$ cat config.mk
export PLATFORM = ihp-sg13g2
export DESIGN_NAME = pa_fcnvt_ftoi_pipe_flat
export DESIGN_NICKNAME = d
export VERILOG_FILES = /design/src/rtl/pa_fcnvt_ftoi_pipe_if.sv /design/src/rtl/pa_fcnvt_ftoi_pipe.sv /design/src/flat_wrapper.sv
export SDC_FILE = /design/constraint.sdc
export NUM_CORES = 1
export LEC_CHECK = 0
export BUFFER_PORTS_ARGS = -buffer_cell sg13g2_buf_2
export CAP_MARGIN = 20
export CORE_UTILIZATION = 60
export CTS_CLUSTER_SIZE = 7
export DETAILED_ROUTE_END_ITERATION = 8
export HOLD_SLACK_MARGIN = 0.12
export PLACE_DENSITY = 0.82
export REMOVE_ABC_BUFFERS = 1
export SLEW_MARGIN = 15
export SYNTH_ARGS = -nofsm -noshare
export SYNTH_HDL_FRONTEND = slang
export SYNTH_SLANG_ARGS = --single-unit
export TNS_END_PERCENT = 5
$ cat constraint.sdc
create_clock -name forever_cpuclk -period 2.4 [get_ports forever_cpuclk]
set_clock_uncertainty 0.2 [all_clocks]
set_input_delay 0.48 -clock forever_cpuclk [delete_from_list [all_inputs] [get_ports forever_cpuclk]]
set_output_delay 0.48 -clock forever_cpuclk [all_outputs]
set_load 0.05 [all_outputs]
$ cat src/rtl/pa_fcnvt_ftoi_pipe_if.sv
// Request/response bundle for the float-to-integer convert pipe.
// The master side issues conversions and consumes results; the slave side is the converter.
interface pa_fcnvt_ftoi_pipe_if #(
   parameter int EXP_W = 8,
   parameter int MAN_W = 23,
   parameter int XLEN  = 32,
   parameter int TAG_W = 4
);
   localparam int FLEN = 1 + EXP_W + MAN_W;

   logic             ftoi_in_vld;
   logic             ftoi_in_rdy;
   logic [FLEN-1:0]  ftoi_in_src;
   logic [2:0]       ftoi_in_rm;
   logic             ftoi_in_unsigned;
   logic [TAG_W-1:0] ftoi_in_tag;
   logic             ftoi_out_vld;
   logic             ftoi_out_rdy;
   logic [XLEN-1:0]  ftoi_out_result;
   logic             ftoi_out_nv;
   logic             ftoi_out_nx;
   logic [TAG_W-1:0] ftoi_out_tag;

   modport master (
      output ftoi_in_vld, ftoi_in_src, ftoi_in_rm, ftoi_in_unsigned, ftoi_in_tag, ftoi_out_rdy,
      input  ftoi_in_rdy, ftoi_out_vld, ftoi_out_result, ftoi_out_nv, ftoi_out_nx, ftoi_out_tag
   );

   modport slave (
      input  ftoi_in_vld, ftoi_in_src, ftoi_in_rm, ftoi_in_unsigned, ftoi_in_tag, ftoi_out_rdy,
      output ftoi_in_rdy, ftoi_out_vld, ftoi_out_result, ftoi_out_nv, ftoi_out_nx, ftoi_out_tag
   );
endinterface

$ cat src/rtl/pa_fcnvt_ftoi_pipe.sv
// Two-stage float-to-integer converter: stage 1 aligns and extracts guard/sticky, stage 2 rounds and saturates.
// Optional macro PA_FCNVT_FTOI_FLUSH_EN adds the ftoi_flush input that kills both stages.
module pa_fcnvt_ftoi_pipe #(
   parameter int EXP_W = 8,
   parameter int MAN_W = 23,
   parameter int XLEN  = 32,
   parameter int TAG_W = 4
) (
   input logic forever_cpuclk,
   input logic cpurst_b,
`ifdef PA_FCNVT_FTOI_FLUSH_EN
   input logic ftoi_flush,
`endif
   pa_fcnvt_ftoi_pipe_if.slave ftoi
);
   localparam int BIAS = (1 << (EXP_W - 1)) - 1;
   localparam int FX_W = XLEN + MAN_W + 1;
   localparam int SH_W = $clog2(XLEN + 1);
   localparam int E_W  = EXP_W + 2;
   localparam logic [XLEN:0]   NEG_LIM = (XLEN + 1)'(1) << (XLEN - 1);
   localparam logic [XLEN:0]   POS_LIM = NEG_LIM - (XLEN + 1)'(1);
   localparam logic [XLEN-1:0] SMAX    = {1'b0, {(XLEN - 1){1'b1}}};
   localparam logic [XLEN-1:0] SMIN    = {1'b1, {(XLEN - 1){1'b0}}};

   typedef enum logic [2:0] {
      RM_RNE = 3'd0,
      RM_RTZ = 3'd1,
      RM_RDN = 3'd2,
      RM_RUP = 3'd3,
      RM_RMM = 3'd4
   } rm_e;

   logic s1_vld, s2_vld, s2_free, in_rdy, in_fire;

   logic                    sign_in;
   logic [EXP_W-1:0]        exp_in;
   logic [MAN_W-1:0]        frac_in;
   logic [MAN_W:0]          sig_in;
   logic signed [E_W-1:0]   e_unb, e_p1;
   logic                    is_nan_in, is_ovf_in;
   logic [FX_W-1:0]         fx;
   logic [XLEN-1:0]         int_d;
   logic                    g_d, s_d;

   logic                    s1_sign, s1_nan, s1_ovf, s1_g, s1_s, s1_uns;
   logic [XLEN-1:0]         s1_int;
   logic [2:0]              s1_rm;
   logic [TAG_W-1:0]        s1_tag;

   logic                    inc;
   logic [XLEN:0]           mag;
   logic [XLEN-1:0]         res_d;
   logic                    nv_d, nx_d;

   logic [XLEN-1:0]         s2_result;
   logic                    s2_nv, s2_nx;
   logic [TAG_W-1:0]        s2_tag;

   assign s2_free = ~s2_vld | ftoi.ftoi_out_rdy;
`ifdef PA_FCNVT_FTOI_FLUSH_EN
   assign in_rdy  = (~s1_vld | s2_free) & ~ftoi_flush;
`else
   assign in_rdy  = ~s1_vld | s2_free;
`endif
   assign in_fire = ftoi.ftoi_in_vld & in_rdy;

   assign {sign_in, exp_in, frac_in} = ftoi.ftoi_in_src;
   assign sig_in    = {|exp_in, frac_in};
   assign e_unb     = signed'({2'b00, exp_in}) - signed'(E_W'(BIAS));
   assign e_p1      = e_unb + signed'(E_W'(1));
   assign is_nan_in = (&exp_in) & (|frac_in);
   assign is_ovf_in = (&exp_in) | (e_unb >= signed'(E_W'(XLEN)));

   // fx holds the value as a fixed-point number with MAN_W+1 fraction bits, so
   // the integer part, guard bit and sticky field fall at fixed positions.
   always_comb begin
      fx    = '0;
      int_d = '0;
      g_d   = 1'b0;
      s_d   = 1'b0;
      if (!is_ovf_in) begin
         if (e_p1 < signed'(E_W'(0))) begin
            s_d = |sig_in;
         end else begin
            fx    = FX_W'(sig_in) << e_p1[SH_W-1:0];
            int_d = fx[FX_W-1 -: XLEN];
            g_d   = fx[MAN_W];
            s_d   = |fx[MAN_W-1:0];
         end
      end
   end

   always_comb begin
      inc = 1'b0;
      case (s1_rm)
         RM_RNE:  inc = s1_g & (s1_s | s1_int[0]);
         RM_RDN:  inc = s1_sign & (s1_g | s1_s);
         RM_RUP:  inc = ~s1_sign & (s1_g | s1_s);
         RM_RMM:  inc = s1_g;
         default: inc = 1'b0;
      endcase
   end

   assign mag = {1'b0, s1_int} + {{XLEN{1'b0}}, inc};

   // Saturation: an out-of-range value clamps toward its sign; only in-range results may be inexact.
   always_comb begin
      res_d = '0;
      nv_d  = 1'b0;
      nx_d  = 1'b0;
      if (s1_nan) begin
         nv_d  = 1'b1;
         res_d = s1_uns ? '1 : SMAX;
      end else if (s1_uns) begin
         if (s1_sign) begin
            if (s1_ovf || (mag != '0)) nv_d = 1'b1;
            else                       nx_d = s1_g | s1_s;
         end else if (s1_ovf || mag[XLEN]) begin
            nv_d  = 1'b1;
            res_d = '1;
         end else begin
            res_d = mag[XLEN-1:0];
            nx_d  = s1_g | s1_s;
         end
      end else if (s1_sign) begin
         if (s1_ovf || (mag > NEG_LIM)) begin
            nv_d  = 1'b1;
            res_d = SMIN;
         end else begin
            res_d = -mag[XLEN-1:0];
            nx_d  = s1_g | s1_s;
         end
      end else if (s1_ovf || (mag > POS_LIM)) begin
         nv_d  = 1'b1;
         res_d = SMAX;
      end else begin
         res_d = mag[XLEN-1:0];
         nx_d  = s1_g | s1_s;
      end
   end

   always_ff @(posedge forever_cpuclk) begin
      if (!cpurst_b) begin
         s1_vld <= 1'b0;
         s2_vld <= 1'b0;
      end
`ifdef PA_FCNVT_FTOI_FLUSH_EN
      else if (ftoi_flush) begin
         s1_vld <= 1'b0;
         s2_vld <= 1'b0;
      end
`endif
      else begin
         if (in_fire)      s1_vld <= 1'b1;
         else if (s2_free) s1_vld <= 1'b0;
         if (s2_free)      s2_vld <= s1_vld;
      end
   end

   always_ff @(posedge forever_cpuclk) begin
      if (in_fire) begin
         s1_sign <= sign_in;
         s1_nan  <= is_nan_in;
         s1_ovf  <= is_ovf_in;
         s1_int  <= int_d;
         s1_g    <= g_d;
         s1_s    <= s_d;
         s1_rm   <= ftoi.ftoi_in_rm;
         s1_uns  <= ftoi.ftoi_in_unsigned;
         s1_tag  <= ftoi.ftoi_in_tag;
      end
   end

   always_ff @(posedge forever_cpuclk) begin
      if (!cpurst_b) begin
         s2_result <= '0;
         s2_nv     <= 1'b0;
         s2_nx     <= 1'b0;
         s2_tag    <= '0;
      end else if (s2_free && s1_vld) begin
         s2_result <= res_d;
         s2_nv     <= nv_d;
         s2_nx     <= nx_d;
         s2_tag    <= s1_tag;
      end
   end

   assign ftoi.ftoi_in_rdy     = in_rdy;
   assign ftoi.ftoi_out_vld    = s2_vld;
   assign ftoi.ftoi_out_result = s2_result;
   assign ftoi.ftoi_out_nv     = s2_nv;
   assign ftoi.ftoi_out_nx     = s2_nx;
   assign ftoi.ftoi_out_tag    = s2_tag;
endmodule
$ cat src/flat_wrapper.sv
// flat-port wrapper written by rule: the top's interface ports become plain ports
module pa_fcnvt_ftoi_pipe_flat 
#(
   parameter int EXP_W = 8,
   parameter int MAN_W = 23,
   parameter int XLEN  = 32,
   parameter int TAG_W = 4
)
  (forever_cpuclk, cpurst_b, ftoi_ftoi_in_vld, ftoi_ftoi_in_src, ftoi_ftoi_in_rm, ftoi_ftoi_in_unsigned, ftoi_ftoi_in_tag, ftoi_ftoi_out_rdy, ftoi_ftoi_in_rdy, ftoi_ftoi_out_vld, ftoi_ftoi_out_result, ftoi_ftoi_out_nv, ftoi_ftoi_out_nx, ftoi_ftoi_out_tag);
  pa_fcnvt_ftoi_pipe_if #(.EXP_W(EXP_W), .MAN_W(MAN_W), .XLEN(XLEN), .TAG_W(TAG_W)) ftoi_i ();
  input logic forever_cpuclk;
  input logic cpurst_b;
  input wire logic [$bits(ftoi_i.ftoi_in_vld)-1:0] ftoi_ftoi_in_vld;
  input wire logic [$bits(ftoi_i.ftoi_in_src)-1:0] ftoi_ftoi_in_src;
  input wire logic [$bits(ftoi_i.ftoi_in_rm)-1:0] ftoi_ftoi_in_rm;
  input wire logic [$bits(ftoi_i.ftoi_in_unsigned)-1:0] ftoi_ftoi_in_unsigned;
  input wire logic [$bits(ftoi_i.ftoi_in_tag)-1:0] ftoi_ftoi_in_tag;
  input wire logic [$bits(ftoi_i.ftoi_out_rdy)-1:0] ftoi_ftoi_out_rdy;
  output wire logic [$bits(ftoi_i.ftoi_in_rdy)-1:0] ftoi_ftoi_in_rdy;
  output wire logic [$bits(ftoi_i.ftoi_out_vld)-1:0] ftoi_ftoi_out_vld;
  output wire logic [$bits(ftoi_i.ftoi_out_result)-1:0] ftoi_ftoi_out_result;
  output wire logic [$bits(ftoi_i.ftoi_out_nv)-1:0] ftoi_ftoi_out_nv;
  output wire logic [$bits(ftoi_i.ftoi_out_nx)-1:0] ftoi_ftoi_out_nx;
  output wire logic [$bits(ftoi_i.ftoi_out_tag)-1:0] ftoi_ftoi_out_tag;
  assign ftoi_i.ftoi_in_vld = ftoi_ftoi_in_vld;
  assign ftoi_i.ftoi_in_src = ftoi_ftoi_in_src;
  assign ftoi_i.ftoi_in_rm = ftoi_ftoi_in_rm;
  assign ftoi_i.ftoi_in_unsigned = ftoi_ftoi_in_unsigned;
  assign ftoi_i.ftoi_in_tag = ftoi_ftoi_in_tag;
  assign ftoi_i.ftoi_out_rdy = ftoi_ftoi_out_rdy;
  assign ftoi_ftoi_in_rdy = ftoi_i.ftoi_in_rdy;
  assign ftoi_ftoi_out_vld = ftoi_i.ftoi_out_vld;
  assign ftoi_ftoi_out_result = ftoi_i.ftoi_out_result;
  assign ftoi_ftoi_out_nv = ftoi_i.ftoi_out_nv;
  assign ftoi_ftoi_out_nx = ftoi_i.ftoi_out_nx;
  assign ftoi_ftoi_out_tag = ftoi_i.ftoi_out_tag;
  pa_fcnvt_ftoi_pipe #(.EXP_W(EXP_W), .MAN_W(MAN_W), .XLEN(XLEN), .TAG_W(TAG_W)) u_core (.forever_cpuclk(forever_cpuclk), .cpurst_b(cpurst_b), .ftoi(ftoi_i));
endmodule
==> impl_metrics.py <==
metrics = {
    "pwr": {
        "powerDensity_nw_per_um2": 296.5,
        "p_leak_nw": 451.1,
        "ir_worst_vdd_mv": 5.875,
    },
    "clocking": {
        "path_clk_slew_ns": 0.03,
        "cts_tree": "built",
        "cts_buffers": 17,
        "cts-root-buf": "buf_8",
        "h-tree-depth": 4,
        "clock_latency_ns": 0.30,
        "cts_buffer_depth": 2,
        "clock-sinks": 85,
    },
    "placement": {
        "io_buffer_count": 83,
        "place_area_sq_um": 14350,
        "dp_cells": 1085,
        "dpl.hpwl_mm": 23.63,
        "dp_slack_ns": 0.08671,
        "place_congestion": 0.5626,
    },
    "timing": {
        "hold_violations": 0,
        "slew_headroom": 0.8592,
        "min_period_ns": 2.284,
        "setup_ws_ns": 0.1164,
        "tightest_slew_ns": 0.3529,
        "finalCritPeriodShare": 0.9515,
        "rsz0062_at_grt": "true",
        "drv_fanout": 1,
        "finalSetupViolCount": 0,
        "max_freq_mhz": 437.9,
        "slew_viol_final": 0,
        "holdWs_ns": 0.1165,
    },
    "die": {
        "taps": 0,
        "core-area_sq_um": 21100,
        "initial_core_util": 0.6168,
        "rows": 38,
        "die_area_sq_um": 33220,
        "ios": 84,
        "die_w_um": 182.3,
        "die_y_um": 182.3,
    },
    "routing": {
        "ant_nets": 0,
        "drc": 0,
        "wl_metal4_mm": 2.767,
        "wl_per_cell_um": 26.33,
        "firstDrtPassIters": 5,
        "metal2Wirelength_mm": 14.32,
        "top_layer": "Metal5",
        "routed-wl-metal3_mm": 12.40,
        "vias": 7641,
        "drt_wl_total_mm": 29.51,
        "dr.first_iter.drc_count": 672,
        "via_per_inst": 6.816,
    },
    "yosys": {
        "yosys.area.top_type": "dfrbpq_1",
        "synthCells": 907,
        "synth_ff_type": "dfrbpq_1",
        "synth_cell_types": 35,
        "netlist.area_leader.share": 0.3200,
        "ys_top_cells_by_area": "dfrbpq_1 32%, mux2_1 7.1%, o21ai_1 6.8%",
        "ys_seq_area_frac": 0.3200,
        "yosysMostFrequentCell": "o21ai_1",
        "synth.cell_area_sq_um": 13010,
        "ys_seq_elements": 85,
        "yosys_warnings": 1,
        "synthTopCellsByCount": "98 x o21ai_1, 85 x dfrbpq_1, 76 x nand2_1, 75 x nor2_1, 59 x buf_1",
        "synth.avg_cell_area_sq_um": 14.35,
    },
    "global_routing": {
        "antenna_found_initial": 0,
        "grt_first_pass_wirelength_mm": 45.97,
        "grt_overflow_total": 0,
        "grt_pass1_vias": 7153,
        "track_usage": 0.1174,
        "grt_max_degree": 17,
    },
    "outcome": {
        "status": "complete, but fails checks",
        "violations": "fanout limit",
    },
    "finish": {
        "fin_util": 0.7232,
        "syn2layout_area_growth_pct": 17.25,
        "drive_gt1_frac": 0.1115,
        "seq_area_sq_um": 4164,
        "num_antenna_cells": 0,
        "fill_cells": 1016,
        "stdcell_count": 1121,
        "layout.nets": 1156,
        "fin_area_sq_um": 15260,
        "multi_input_area_sq_um": 7796,
    },
    "setup_path": {
        "crit_slowest_cell": "dfrbpq_1",
        "cp.arrival_ns": 2.24,
        "end_kind": "flip-flop",
        "critical_path_peak_fanout": 6,
        "worstPathRequired_ns": 2.36,
        "path_cells": "nand4_1, buf_2, or4_1, a21o_1, buf_1, nor3_1, xnor2_1, nand4_1, xnor2_1, a22oi_1, nor3_1",
        "path_class": "reg2reg",
        "slowest_delay_ns": 0.26,
        "startpoint_type": "flip-flop",
    },
    "job": {
        "drv_cap": 0,
    },
    "worst_hold_path": {
        "min_path_type": "reg2reg",
    },
}
## metal layers
metal / up-vias / GRT usage
Metal5: - / 0
Metal4: 6 / 0.005944
Metal3: 453 / 0.1690
Metal2: 3500 / 0.3115
Metal1: 3682 / -
## where the power goes
part | total, mW | switching, mW | internal [mW]
Sequential | 2.07 | 0.0451 | 2.02
Clock | 1.48 | 0.468 | 1.01
Combinational | 0.977 | 0.593 | 0.384
## cell type report
type,instances,area share
multi-input combinational,691,0.5110
sequential,85,0.2729
timing repair buffer,194,0.1090
clock buffer,17,0.04911
tie,85,0.04043
inverter,38,0.01356
clock inverter,11,0.003924
## final timing paths
path	start	endpoint	slack, ns	cells after the start
worst max-delay path	u_core.s1_int[3]	u_core.ftoi.ftoi_out_result[27]	0.12	11
worst min-delay path	u_core.ftoi.ftoi_out_result[31]	u_core.ftoi.ftoi_out_result[31]	0.12	2
worst max register to register	u_core.s1_int[3]	u_core.ftoi.ftoi_out_result[27]	0.12	11
worst min register to register	u_core.ftoi.ftoi_out_result[31]	u_core.ftoi.ftoi_out_result[31]	0.12	2
## repair_timing
item / in CTS / in global routing
endpoints found under the hold margin: 2 / 0
setup endpoints to repair: 0 / 13
hold buffers: 2 / 0
resized for setup: 0 / 3
setup buffers: 0 / 6
## cells by family (layout without fill, tap and decap cells)
| group | Yosys count | after routing | share of synthesized area |
|---|---|---|---|
| AND/OR/NAND/NOR | 330 | 330 | 0.2251 |
| AO/OA/AOI/OAI | 251 | 251 | 0.2014 |
| buffers and inverters | 130 | 260 | 0.08158 |
| flip-flops | 85 | 85 | 0.3200 |
| multiplexers | 70 | 70 | 0.1268 |
| XOR/XNOR | 40 | 40 | 0.04462 |
| other | 1 | 85 | 0.0005578 |
## cells in the final DEF, fill, tap and decap left out, drive strengths merged, types with 5 or more instances in the layout
| cell | netlist | final |
|---|---|---|
| and4 | 7 | 7 |
| or2 | 13 | 13 |
| tiehi | 1 | 85 |
| nor3 | 28 | 28 |
| a21oi | 55 | 55 |
| nand2 | 76 | 76 |
| mux2 | 51 | 51 |
| o21ai | 98 | 98 |
| and3 | 5 | 5 |
| nor2 | 77 | 77 |
| buf | 92 | 209 |
| nand2b | 15 | 15 |
| xor2 | 17 | 17 |
| nor4 | 24 | 24 |
| nand3 | 27 | 27 |
| xnor2 | 23 | 23 |
| nor2b | 14 | 14 |
| inv | 38 | 49 |
| dfrbpq | 85 | 85 |
| or4 | 5 | 5 |
| a21o | 27 | 27 |
| a221oi | 25 | 25 |
| nand4 | 19 | 19 |
| mux4 | 19 | 19 |
| a22oi | 46 | 46 |
| and2 | 15 | 15 |
## per-stage QoR
step           total power, mW  setup TNS, ns
2_1_floorplan            2.716         -2.760
5_1_grt                  4.684       -0.08843
6_report                 4.524              0
4_1_cts                  4.517              0
3_5_place_dp             3.032              0
3_3_place_gp             3.014              0
## registers in the layout, indices dropped and copies added (netlist names), 3 cells and up
| signal | count |
|---|---|
| u_core.ftoi.ftoi_out_result | 32 |
| u_core.s1_int | 32 |
| u_core.ftoi.ftoi_out_tag | 4 |
| u_core.s1_tag | 4 |
| u_core.s1_rm | 3 |
## critical path, delay by kind of cell, from the launching register on
family	cells	cell delay, ns
AND/OR/NAND/NOR	5	0.81
XOR/XNOR	2	0.35
AO/OA/AOI/OAI	2	0.27
flip-flops	1	0.26
buffers and inverters	2	0.26
No activity file was read; power rests on OpenSTA's default activity.
